<file path="src/rtl/sd1001_stream_ctrl.sv">
// Word-to-serial sequencer for an external "1001" Moore detector.
// Shifts an accepted word MSB-first into the detector, samples the detector's
// output one cycle behind each bit, and returns match count and first-match index.
module sd1001_stream_ctrl #(
   parameter int unsigned W  = 8,
   parameter int unsigned CW = 4,
   parameter int unsigned IW = 3
) (
   input  logic          clk,
   input  logic          reset,
   input  logic          in_valid,
   output logic          in_ready,
   input  logic [W-1:0]  in_data,
   output logic          det_in,
   input  logic          det_out,
   output logic          res_valid,
   input  logic          res_ready,
   output logic [CW-1:0] res_count,
   output logic [IW-1:0] res_first,
   output logic          busy
);

   localparam logic [IW-1:0] LAST_IDX = IW'(W - 1);
   localparam logic [CW-1:0] CNT_MAX  = {CW{1'b1}};

   typedef enum logic [1:0] {
      S_IDLE  = 2'd0,
      S_SHIFT = 2'd1,
      S_DRAIN = 2'd2,
      S_DONE  = 2'd3
   } state_e;

   state_e        state_q, state_d;

   // Remaining bits still to be shifted; the MSB goes out at the accept edge.
   logic [W-2:0]  sr_q, sr_d;
   logic [IW-1:0] idx_q, idx_d;
   logic [CW-1:0] cnt_q, cnt_d;
   logic [IW-1:0] first_q, first_d;
   logic          found_q, found_d;

   logic          in_ready_q, in_ready_d;
   logic          busy_q, busy_d;
   logic          res_valid_q, res_valid_d;
   logic          det_in_q, det_in_d;

   logic          accept_c;
   logic          sample_c;
   logic [IW-1:0] sample_idx_c;

   assign accept_c = (state_q == S_IDLE) && in_valid;

   // State register.
   always_ff @(posedge clk or negedge reset) begin
      if (!reset) begin
         state_q <= S_IDLE;
      end else begin
         state_q <= state_d;
      end
   end

   // Next-state logic.
   always_comb begin
      state_d = state_q;
      unique case (state_q)
         S_IDLE:  if (in_valid)             state_d = S_SHIFT;
         S_SHIFT: if (idx_q == LAST_IDX)    state_d = S_DRAIN;
         S_DRAIN:                           state_d = S_DONE;
         S_DONE:  if (res_ready)            state_d = S_IDLE;
         default:                           state_d = S_IDLE;
      endcase
   end

   // Output next values, registered so every port is driven from a flop.
   always_comb begin
      in_ready_d  = (state_d == S_IDLE);
      busy_d      = (state_d == S_SHIFT) || (state_d == S_DRAIN);
      res_valid_d = (state_d == S_DONE);
      det_in_d    = 1'b0;
      if (accept_c) begin
         det_in_d = in_data[W-1];
      end else if ((state_q == S_SHIFT) && (idx_q != LAST_IDX)) begin
         det_in_d = sr_q[W-2];
      end
   end

   // Datapath: shift register, bit index and match bookkeeping.
   always_comb begin
      sr_d         = sr_q;
      idx_d        = idx_q;
      cnt_d        = cnt_q;
      first_d      = first_q;
      found_d      = found_q;
      // det_out lags det_in by one cycle, so it reports the previous bit.
      sample_c     = ((state_q == S_SHIFT) && (idx_q != '0)) || (state_q == S_DRAIN);
      sample_idx_c = (state_q == S_DRAIN) ? LAST_IDX : IW'(idx_q - IW'(1));
      if (accept_c) begin
         sr_d    = in_data[W-2:0];
         idx_d   = '0;
         cnt_d   = '0;
         first_d = '0;
         found_d = 1'b0;
      end else begin
         if (state_q == S_SHIFT) begin
            sr_d  = {sr_q[W-3:0], 1'b0};
            idx_d = IW'(idx_q + IW'(1));
         end
         if (sample_c && det_out) begin
            if (cnt_q != CNT_MAX) begin
               cnt_d = CW'(cnt_q + CW'(1));
            end
            if (!found_q) begin
               found_d = 1'b1;
               first_d = sample_idx_c;
            end
         end
      end
   end

   // Datapath and output registers.
   always_ff @(posedge clk or negedge reset) begin
      if (!reset) begin
         sr_q        <= '0;
         idx_q       <= '0;
         cnt_q       <= '0;
         first_q     <= '0;
         found_q     <= 1'b0;
         in_ready_q  <= 1'b1;
         busy_q      <= 1'b0;
         res_valid_q <= 1'b0;
         det_in_q    <= 1'b0;
      end else begin
         sr_q        <= sr_d;
         idx_q       <= idx_d;
         cnt_q       <= cnt_d;
         first_q     <= first_d;
         found_q     <= found_d;
         in_ready_q  <= in_ready_d;
         busy_q      <= busy_d;
         res_valid_q <= res_valid_d;
         det_in_q    <= det_in_d;
      end
   end

   assign in_ready  = in_ready_q;
   assign busy      = busy_q;
   assign res_valid = res_valid_q;
   assign det_in    = det_in_q;
   assign res_count = cnt_q;
   assign res_first = first_q;

endmodule

</file>
<file path="config.mk">
export PLATFORM = ihp-sg13g2
export DESIGN_NAME = sd1001_stream_ctrl
export DESIGN_NICKNAME = d
export VERILOG_FILES = /design/src/rtl/sd1001_stream_ctrl.sv
export SDC_FILE = /design/constraint.sdc
export NUM_CORES = 1
export LEC_CHECK = 0
export BUFFER_PORTS_ARGS = -buffer_cell sg13g2_buf_2
export CAP_MARGIN = 15
export CORE_AREA = 24 24 99 102
export DETAILED_ROUTE_END_ITERATION = 10
export DIE_AREA = 0 0 123 126
export PLACE_DENSITY = 0.65
export SYNTH_ARGS = -nofsm -noshare
export SYNTH_HDL_FRONTEND = slang
export SYNTH_SLANG_ARGS = --single-unit
</file>
<file path="constraint.sdc">
create_clock -name clk -period 1.34 [get_ports clk]
set_clock_uncertainty 0.1 [all_clocks]
set_input_delay 0.201 -clock clk [delete_from_list [all_inputs] [get_ports clk]]
set_output_delay 0.201 -clock clk [all_outputs]
set_load 0.1 [all_outputs]
</file>
After elaboration in Yosys (flattened, before gate mapping)
Cells that the tools add are included.
W data, S select, Z words.
{"block": "word_totals", "out_inout_bits": 11, "elab_cells": 56, "inputBits": 13, "reg_bits": 24}
{"block": "classes", "n_mux": 19, "eq_ne": 10, "addsub": 3, "n_reduce_logical": 14}
{"cell": "$mux W3", "n": 6}
{"cell": "$mux W7", "n": 2}
{"cell": "$mux W4", "n": 3}
{"cell": "$eq A2 B2 Y1 const B", "n": 4}
{"cell": "$pmux W2 S4", "n": 1}
{"cell": "$mux W2", "n": 3}
{"cell": "$reduce_bool A2 Y1", "n": 3}
{"cell": "$add A4 B1 Y4 const B", "n": 1}
{"cell": "$eq A2 B1 Y1 const B", "n": 2}
{"cell": "$logic_and A1 B1 Y1", "n": 4}
{"cell": "$logic_not A2 Y1", "n": 2}
{"cell": "$mux W1", "n": 4}
{"cell": "$ne A4 B4 Y1 const B", "n": 1}
{"cell": "$reduce_and A2 Y1", "n": 2}
{"cell": "$add A3 B1 Y3 const B", "n": 1}
{"cell": "$eq A3 B3 Y1 const B", "n": 1}
{"cell": "$ne A3 B3 Y1 const B", "n": 1}
{"cell": "$reduce_bool A3 Y1", "n": 1}
{"cell": "$sub A3 B1 Y3 const B", "n": 1}
{"cell": "$logic_or A1 B1 Y1", "n": 2}
{"cell": "$ne A2 B1 Y1 const B", "n": 1}

Logic depth before layout (Yosys ltp)
Gate-level depths: netlist of run 1.
{"block": "logic_depth", "ltp_word": 6, "depth_mapped": 6, "ltp_nobuf": 4}

Worst setup path before layout of run 1
Ideal clock, no wire load.
{"block": "synth_timing", "path_kind": "reg2reg", "startpoint": "reg cnt_q[0], in the netlist res_count[0]", "endpoint": "reg cnt_q[2], in the netlist res_count[2]", "setup_ps": 127, "n_path_buf": 0, "path_stages_with_launch": 5, "synth_period_minus_slack_ps": 1235, "arrival_time_ps": 1008, "required_time_ps": 1113, "path_slack_ps": 105, "cell_sequence": "dfrbpq_1 nand2_1 nor4_2 and3_1 nor3_1"}
{"block": "synth_between", "elab_chain_len": 4, "elab_cells_between_ends": 7, "classes_between": "add/sub: 1; eq/ne: 1; mux: 3; reduce/logical: 2"}
{"element": "from (decl)", "line_no": "38", "rtl": "logic [CW-1:0] cnt_q, cnt_d;"}
{"element": "from (signal assigned)", "line_no": "135", "rtl": "cnt_q <= cnt_d;"}
{"element": "$add A4 B1 Y4", "line_no": "110", "rtl": "cnt_d = CW'(cnt_q + CW'(1));"}
{"element": "$mux W4", "line_no": "109", "rtl": "if (cnt_q != CNT_MAX) begin"}
{"element": "$mux W4", "line_no": "108", "rtl": "if (sample_c && det_out) begin"}
{"element": "$mux W4", "line_no": "97", "rtl": "if (accept_c) begin"}
Several ways; a longest one is shown, not always the timed one. The select of a mux whose other input is x is not followed.
A chain may end at the register's enable or synchronous reset.

Worst setup path in the final report of run 1
{"block": "layout_timing", "startpoint": "reg state_q[1]", "endpoint": "reg sr_q[1]"}
{"block": "layout_between", "elab_chain_len": 3, "elab_cells_between_ends": 5, "classes_between": "eq/ne: 1; mux: 1; reduce/logical: 3"}
{"element": "from (decl)", "line_no": "33", "rtl": "state_e state_q, state_d;"}
{"element": "from (signal assigned)", "line_no": "58", "rtl": "state_q <= state_d;"}
{"element": "$logic_not A2 Y1", "line_no": "51", "rtl": "assign accept_c = (state_q == S_IDLE) && in_valid;"}
{"element": "$logic_and A1 B1 Y1", "line_no": "51"}
{"element": "$mux W7 / $reduce_bool A2 Y1 (equally long branches)"}
{"element": "to (signal assigned)", "line_no": "133", "rtl": "sr_q <= sr_d;"}
{"element": "to (decl)", "line_no": "36", "rtl": "logic [W-2:0] sr_q, sr_d;"}
Several ways; a longest one is shown, not always the timed one.

==> out/qor.yml, run 1 <==
status: "finished, final reports clean"
hpwl_microns: 2860
grt_pass1_vias: 970
num_vias: 917
power_leakage_nw: 196
antenna_left: 0
n_tap_cell: 0
sw_frac_of_total_pct: 38.0
critPathKind: "flip-flop to flip-flop"
final_cell_mix: "dfrbpq_1 (24), buf_2 (23), o21ai_1 (17)"
synthCells: 121
drcViolationCount: 0
worstSetupStartpoint: "state_q[1]"
port-buffer-count: 23
layout.nets: 168
dr.first_iter.drc_count: 52
cts.clk_slew.worst_paths_ns: 0.04
p_sw_mw: 1.13
p_total_mw: 2.97
worstMarginPinSlew_ns: 0.258
reg2reg_setup_slack_ns: 0.23
path_max_fanout: 8
syn_nets: 134
hold_class: "input port to flip-flop"
n_antenna_cell: 0
grtUsageTotal_pct: 3.42
wire_per_inst_microns: 24.1
root_buffer: "buf_4"
drive_gt1_share_pct: 20.9
vias_per_cell: 5.99
die-area_sq_mm: 0.0155
rsz0062_at_grt: "no"
pre_cts_ws_ns: 0.262
synth_area_leader_cell: "dfrbpq_1"
h-tree-depth: 2
cts_buffers: 5
clkSinkCount: 24
fin_crit_sh_pct: 83.1
fin_util_pct: 43.8
peakVddDrop_uv: 6620
cap_viol_max_count: 0
fillers: 341
relSlewSlack_pct: 89.7
cts_tree: "built"
synth_top_area_share_pct: 56.4
ys_ff_latch: 24
drv_fanout: 0
min_period_ns: 1.11
post_cts_resize_count: 0
worstPathRequired_ns: 1.30
layout_setup_ws_ns: 0.226
synth_warnings: 1
critPathLaunchType: "flip-flop"
hp-start: "in_data[7]"
post_cts.repair.setup_buffers: 0
grt_pass1_wl_microns: 5900
slew_violations: 0
cp_data_arrival_time_ns: 1.07
core_sq_mm: 0.00538
p_clk_share_pct: 9.5
setup_viol: 0
crit_path_end_kind: "flip-flop"
p_int_mw: 1.84
syn_area_sq_mm: 0.00208
final_common_cell: "dfrbpq_1"
die_x_microns: 123
initial_core_util_pct: 38.8
yosys-top-cells-area: "dfrbpq_1 (56%), o21ai_1 (7.4%), nand2_1 (4.9%), a22oi_1 (4.2%), nor2_1 (3.1%)"
pwr-share-comb_pct: 39.7
hold_buffers: 0
hold_viol_final: 0
powerDensity_mw_per_mm2: 1260
dr.pass1.iters: 4
seqPwrFrac_pct: 50.8
wl_microns: 3690
rr_startpoint: "state_q[1]"
synthToLayoutAreaGrowth_pct: 13.0
antenna_found_initial: 0
max_freq_mhz: 898
die_y_microns: 126
grt_max_degree: 9
ys_seq_area_share_pct: 56.4
avgSynthCellArea_sq_um: 17.2
clkLatencyLatePin_ns: 0.19
cts_buffer_depth: 2
ys_types: 22
tns_ns: 0
rows: 19
ioPinCount: 24
gp_congestion: 0.487
grt-ovfl-total: 0
[registers in the layout, indices dropped and copies added, names as in the netlist]
| signal | flops |
|---|---|
| in_ready | 1 |
| res_count | 4 |
| found_q | 1 |
| res_valid | 1 |
| busy | 1 |
| det_in | 1 |
| state_q | 2 |
| res_first | 3 |
| sr_q | 7 |
| idx_q | 3 |
[cells in the mapped netlist]
master / number
and3_1: 1
buf_4: 1
nor2b_2: 1
nand3_1: 2
a21oi_1: 7
nor2b_1: 2
dfrbpq_1: 24
and2_1: 1
nor4_1: 1
nand2b_1: 6
nor4_2: 3
buf_1: 3
inv_1: 10
xnor2_1: 2
o21ai_1: 17
buf_8: 2
or2_1: 1
nor3_1: 5
a221oi_1: 1
nand2_1: 14
a22oi_1: 8
nor2_1: 9
[path summary, 6_finish.rpt]
| kind | to | cells after the start |
|---|---|---|
| setup reg to reg | sr_q[1] | 5 |
| max in group asynchronous | state_q[1] | 2 |
| hold reg to reg | sr_q[5] | 2 |
| hold / removal | det_in | 3 |
| min in group asynchronous | sr_q[3] | 1 |
| setup / recovery | sr_q[1] | 5 |
[worst max-delay path: stages, from the launching register on]
cell      delay, ns
dfrbpq_1       0.22
buf_1          0.15
or2_1          0.16
buf_1          0.19
nand2_1        0.09
o21ai_1        0.05
[logic make-up (layout without fill, tap and decap cells)]
logic type | after synthesis | count (layout) | synth area share (%)
AND/OR/NAND/NOR | 46 | 46 | 20.3
buffers and inverters | 16 | 48 | 6.62
AO/OA/AOI/OAI | 33 | 33 | 15.3
flip-flops | 24 | 24 | 56.4
XOR/XNOR | 2 | 2 | 1.39
[layout make-up]
class                      instances  area, sq um  share of cell area, %
multi-input combinational         81          771                   32.7
timing repair buffer              33          281                   11.9
inverter                          10         54.4                   2.31
sequential                        24         1180                   49.9
clock buffer                       5         72.6                   3.08
[per-stage QoR]
| stage | area (sq um) | cells | hold slack, ns |
|---|---|---|---|
| 6_report | 2360 | 153 | 0.0863 |
| 5_1_grt | 2360 | 153 | 0.0879 |
| 4_1_cts | 2360 | 153 | 0.0784 |
| 3_5_place_dp | 2280 | 148 | 0.179 |
| 3_3_place_gp | 2280 | 148 | 0.173 |
| 2_1_floorplan | 2080 | 121 | 0.163 |
[routing by layer]
metal / global-route usage (%) / up-vias / routed length (microns)
Metal1: - / 497 / -
Metal2: 9.30 / 413 / 2120
Metal3: 4.96 / 7 / 1530
Metal4: 0 / 0 / 35
Metal5: 0 / - / 0
[power groups by stage]
| stage | logic [mW] | registers [mW] | clock network (mW) |
|---|---|---|---|
| finish | 1.18 | 1.51 | 0.282 |
| detailed placement | 1.18 | 1.52 | 0 |
| global placement | 1.17 | 1.51 | 0 |
| global route | 1.29 | 1.53 | 0.317 |
| CTS | 1.19 | 1.51 | 0.288 |
| floorplan | 0.605 | 1.88 | 0 |
Power figures use the tool's default switching activity.
==> inputs of run 2 (changes only) <==
clock period = 1.1 ns   (was 1.34 ns; I/O delays follow)
==> out/qor.yml, run 2 (synthesized netlist as in run 1, its figures left out) <==
drcViolationCount: 0  # unchanged
wl_microns: 3900  # was 3690 microns
metal3_usage_pct: 5.25  # was 4.96%
cts.clk_slew.worst_paths_ns: 0.04  # about the same
rsz0062_at_grt: "yes"  # was no
min_period_ns: 1.04  # was 1.11 ns
drive_gt1_share_pct: 24.5  # was 20.9%
crit_path_end_kind: "flip-flop"  # unchanged
cp_data_arrival_time_ns: 1.01  # was 1.07 ns
vias_per_cell: 5.79  # was 5.99
hold_class: "input port to flip-flop"  # unchanged
die_x_microns: 123  # unchanged
peakVddDrop_uv: 6370  # was 6620 uV
die_y_microns: 126  # unchanged
final_cell_mix: "buf_2 (28), dfrbpq_1 (21), o21ai_1 (17)"  # was dfrbpq_1 (24), buf_2 (23), o21ai_1 (17)
worstMarginPinSlew_ns: 0.267  # was 0.258 ns
hold_ws_ns: 0.0475  # was 0.0863 ns
initial_core_util_pct: 38.8  # unchanged
wl_metal3_microns: 1590  # was 1530 microns
busiest_layer: "Metal2"  # unchanged
ioPinCount: 24  # unchanged
powerDensity_mw_per_mm2: 1530  # was 1260 mW/mm^2
status: "finished, final reports clean"  # unchanged
cap_viol_max_count: 0  # unchanged
grt_max_degree: 9  # unchanged
grt_pass1_wl_microns: 6340  # was 5900 microns
hp-start: "in_data[7]"  # unchanged
max_freq_mhz: 958  # was 898 MHz
worstReg2RegEnd: "res_count[2]"  # was sr_q[1]
die-area_sq_mm: 0.0155  # unchanged
clkSinkCount: 24  # unchanged
worstPathRequired_ns: 1.07  # was 1.30 ns
hpwl_microns: 3020  # was 2860 microns
hold_path_end: "det_in"  # unchanged
cts_buffer_depth: 2  # unchanged
fillers: 349  # was 341
dr.pass1.iters: 4  # unchanged
antenna_found_initial: 0  # unchanged
pwr-share-comb_pct: 41.2  # was 39.7%
clkLatencyLatePin_ns: 0.19  # about the same
reg2reg_setup_slack_ns: 0.06  # was 0.23 ns
relSlewSlack_pct: 89.4  # was 89.7%
p_clk_share_pct: 10.1  # was 9.5%
root_buffer: "buf_4"  # unchanged
n_antenna_cell: 0  # unchanged
min_path_cells: 3  # unchanged
slew_violations: 0  # unchanged
setup_viol: 0  # unchanged
critPathLaunchType: "flip-flop"  # unchanged
grt-ovfl-total: 0  # unchanged
grt_pass1_vias: 966  # was 970
use_metal4_pct: 0  # unchanged
path_max_fanout: 6  # was 8
sw_frac_of_total_pct: 37.9  # was 38.0%
cts_buffers: 5  # unchanged
gr-usage-metal2_pct: 10.1  # was 9.30%
p_sw_mw: 1.41  # was 1.13 mW
power_leakage_nw: 190  # was 196 nW
h-tree-depth: 2  # unchanged
rows: 19  # unchanged
port-buffer-count: 23  # unchanged
wl_metal4_microns: 94  # was 35 microns
final_common_cell: "buf_2"  # was dfrbpq_1
synthToLayoutAreaGrowth_pct: 17.1  # was 13.0%
rr_worst_depth: 4  # was 5
top_register: "sr_q"  # unchanged
core_sq_mm: 0.00538  # unchanged
wire_per_inst_microns: 23.9  # was 24.1 microns
n_tap_cell: 0  # unchanged
gp_congestion: 0.477  # was 0.487
seqPwrFrac_pct: 48.8  # was 50.8%
cts_tree: "built"  # unchanged
drv_fanout: 0  # unchanged
p_int_mw: 2.32  # was 1.84 mW
fin_crit_sh_pct: 94.9  # was 83.1%
hold_viol_final: 0  # unchanged
critPathKind: "flip-flop to flip-flop"  # unchanged
antenna_left: 0  # unchanged
dr.first_iter.drc_count: 46  # was 52
rr_startpoint: "state_q[0]"  # was state_q[1]
grtUsageTotal_pct: 3.69  # was 3.42%
tns_ns: 0  # unchanged
drt-metal2-wl_microns: 2220  # was 2120 microns
largest_register_ffs: 7  # unchanged
num_vias: 943  # was 917
layout.nets: 176  # was 168
-- run 2: layer usage --
layer / share of wire [%] / vias up
Metal1: - / 516
Metal2: 57 / 413
Metal3: 41 / 14
Metal4: 2.4 / 0
Metal5: 0 / -
-- run 2: worst max-delay path, stage by stage (launching register included) --
cell and delay [ns]:
dfrbpq_2 0.21, xnor2_1 0.17, nor4_2 0.23, and3_1 0.17
nor3_1 0.03
-- run 2: power by group through the flow --
stage	registers (mW)	logic, mW	clock network (mW)
2_1_floorplan	2.30	0.736	0
3_3_place_gp	1.82	1.50	0
3_5_place_dp	1.84	1.51	0
4_1_cts	1.82	1.52	0.389
5_1_grt	1.85	1.67	0.428
6_report	1.82	1.54	0.376
-- run 2: area by class of cell --
class	count	area [sq um]	area share, %
Sequential cell	24	1180	48.4
Multi-Input combinational cell	81	771	31.6
Timing Repair Buffer	41	348	14.3
Clock buffer	7	87.1	3.57
Inverter	10	54.4	2.23
-- run 2: worst max-delay path by stage --
stage	from	to	slack (ns)	depth (start not counted)
floorplan	res_count[0]	res_count[2]	0.05	4
global placement	state_q[0]	res_count[2]	0.09	4
detailed placement	state_q[0]	res_count[2]	0.06	4
CTS	state_q[0]	res_count[2]	0.05	4
global route	state_q[0]	res_count[2]	-0.005	4
finish	state_q[0]	res_count[2]	0.06	4
-- run 2: through the flow --
step                      total power, mW  setup slack, ns  std cells  utilization [%]  instance area, sq um
after global placement               3.32           0.0921        153             43.3                  2330
after detailed placement             3.35           0.0613        153             43.3                  2330
after CTS                            3.73           0.0494        160             44.9                  2420
final                                3.74           0.0566        163             45.4                  2440
after floorplan                      3.04           0.0522        121                -                  2090
after global routing                 3.95         -0.00470        163             45.4                  2440
-- run 2: what timing repair did --
action | in CTS | in global routing
hold buffers | 0 | 0
endpoints found under the setup margin | 0 | 10
setup buffers | 0 | 3
resized for setup | 0 | 2
==> inputs of run 3 (changes only) <==
CORE_AREA = 18 18 93 96   (was 24 24 99 102)
DIE_AREA = 0 0 111 114   (was 0 0 123 126)
==> out/qor.yml, run 3 (synthesized netlist as in run 1, its figures left out) <==
slew_violations: 0  # unchanged
drive_gt1_share_pct: 24.7  # was 24.5%
seqPwrFrac_pct: 48.9  # was 48.8%
peakVddDrop_uv: 16800  # was 6370 uV
clkSinkCount: 24  # unchanged
antenna_left: 0  # unchanged
cts_buffers: 5  # unchanged
multi_input_area_sq_um: 775  # was 771 sq um
die_y_microns: 114  # was 126 microns
drcViolationCount: 0  # unchanged
drt-metal2-wl_microns: 2030  # was 2220 microns
layout.nets: 175  # was 176
fin_util_pct: 43.6  # was 45.4%
grtUsageTotal_pct: 4.38  # was 3.69%
p_total_mw: 3.76  # was 3.74 mW
p_clk_share_pct: 10.0  # was 10.1%
port-buffer-count: 23  # unchanged
n_antenna_cell: 0  # unchanged
hpwl_microns: 2760  # was 3020 microns
min_period_ns: 1.05  # was 1.04 ns
ioPinCount: 24  # unchanged
reg2reg_setup_slack_ns: 0.05  # was 0.06 ns
final_common_cell: "buf_2"  # unchanged
regArea_sq_mm: 0.00118  # about the same
initial_core_util_pct: 37.1  # was 38.8%
setup_viol: 0  # unchanged
p_int_mw: 2.35  # was 2.32 mW
rr_worst_depth: 6  # was 4
hold_buffers: 0  # unchanged
path_max_fanout: 8  # was 6
worstPathRequired_ns: 1.08  # was 1.07 ns
dr.first_iter.drc_count: 50  # was 46
wl_microns: 3580  # was 3900 microns
core_sq_mm: 0.00562  # was 0.00538 sq mm
tns_ns: 0  # unchanged
hold_viol_final: 0  # unchanged
dr.pass1.iters: 4  # unchanged
vias_per_cell: 5.74  # was 5.79
rows: 20  # was 19
wire_per_inst_microns: 22.1  # was 23.9 microns
worstMarginPinSlew_ns: 0.259  # was 0.267 ns
num_vias: 930  # was 943
clkLatencyLatePin_ns: 0.20  # was 0.19 ns
grt_pass1_vias: 980  # was 966
hold_ws_ns: 0.0451  # was 0.0475 ns
top_register: "sr_q"  # unchanged
root_buffer: "buf_4"  # unchanged
cts.clk_slew.worst_paths_ns: 0.05  # was 0.04 ns
power_leakage_nw: 207  # was 190 nW
p_sw_mw: 1.41  # about the same
antenna_found_initial: 0  # unchanged
powerDensity_mw_per_mm2: 1530  # about the same
hp-start: "in_data[7]"  # unchanged
status: "finished, final reports clean"  # unchanged
cts_tree: "built"  # unchanged
worstReg2RegEnd: "res_first[0]"  # was res_count[2]
rr_startpoint: "idx_q[1]"  # was state_q[0]
largest_register_ffs: 7  # unchanged
fin_crit_sh_pct: 95.3  # was 94.9%
grt_max_degree: 9  # unchanged
gp_congestion: 0.455  # was 0.477
h-tree-depth: 2  # unchanged
final_cell_mix: "buf_2 (25), dfrbpq_1 (20), o21ai_1 (17)"  # was buf_2 (28), dfrbpq_1 (21), o21ai_1 (17)
die_x_microns: 111  # was 123 microns
die-area_sq_mm: 0.0127  # was 0.0155 sq mm
min_path_cells: 3  # unchanged
pwr-share-comb_pct: 41.0  # was 41.2%
wl_metal4_microns: 77  # was 94 microns
grt-ovfl-total: 0  # unchanged
fillers: 364  # was 349
critPathLaunchType: "flip-flop"  # unchanged
max_freq_mhz: 954  # was 958 MHz
cp_data_arrival_time_ns: 1.02  # was 1.01 ns
critPathKind: "flip-flop to flip-flop"  # unchanged
hold_path_end: "det_in"  # unchanged
fin_area_sq_mm: 0.00245  # was 0.00244 sq mm
grt_pass1_wl_microns: 5940  # was 6340 microns
crit_path_end_kind: "flip-flop"  # unchanged
drv_fanout: 0  # unchanged
relSlewSlack_pct: 89.7  # was 89.4%
wl_metal3_microns: 1470  # was 1590 microns
synthToLayoutAreaGrowth_pct: 17.6  # was 17.1%
hold_class: "input port to flip-flop"  # unchanged
sw_frac_of_total_pct: 37.4  # was 37.9%
place_area_sq_mm: 0.00232  # was 0.00233 sq mm
cap_viol_max_count: 0  # unchanged
n_tap_cell: 0  # unchanged
cts_buffer_depth: 2  # unchanged
[run 3: cell count changes in the layout (fill, tap and decap cells not counted), sizes merged]
cell  before  now
buf       48   47
[run 3: area by class of cell]
class | count | area share (%)
clock buffers | 7 | 3.55
inverters | 10 | 2.22
multi-input cells | 81 | 31.6
flip-flops and latches | 24 | 48.3
repair buffers | 40 | 14.4
[run 3: layer usage]
metal | track usage [%] | share of wire (%) | vias up
Metal3 | 6.74 | 41 | 12
Metal2 | 11.5 | 57 | 404
Metal4 | 0 | 2.2 | 0
Metal1 | - | - | 514
Metal5 | 0 | 0 | -
[run 3: critical path, cell delays in order, from the launching register on]
cell and delay, ns:
dfrbpq_2 0.23, nor4_2 0.21, buf_1 0.14, nor4_2 0.05, buf_2 0.10, a21oi_1 0.07, a21oi_1 0.04
[run 3: per-stage QoR]
step	setup slack (ns)	instances
6_report	0.0521	162
5_1_grt	-0.00110	162
4_1_cts	0.0110	159
3_5_place_dp	0.00383	150
3_3_place_gp	0.0825	150
2_1_floorplan	0.0522	121
[run 3: power by group through the flow]
stage               registers (mW)  logic, mW  clock network, mW
floorplan                     2.30      0.736                  0
global placement              1.84       1.48                  0
detailed placement            1.85       1.49                  0
CTS                           1.84       1.52              0.385
global route                  1.87       1.68              0.420
finish                        1.84       1.54              0.378
[run 3: timing repair]
action	4_1_cts	5_1_grt
endpoints found under the setup margin	1	7
resized for setup	0	3
setup buffers	2	3
pin swaps	1	3
[run 3: worst max path at each step]
stage / cells after the start / endpoint / from
finish: 6 / res_first[0] / idx_q[1]
global route: 5 / res_first[1] / idx_q[1]
CTS: 4 / res_count[2] / idx_q[1]
detailed placement: 4 / res_count[2] / state_q[0]
global placement: 4 / res_count[2] / state_q[0]
floorplan: 4 / res_count[2] / res_count[0]
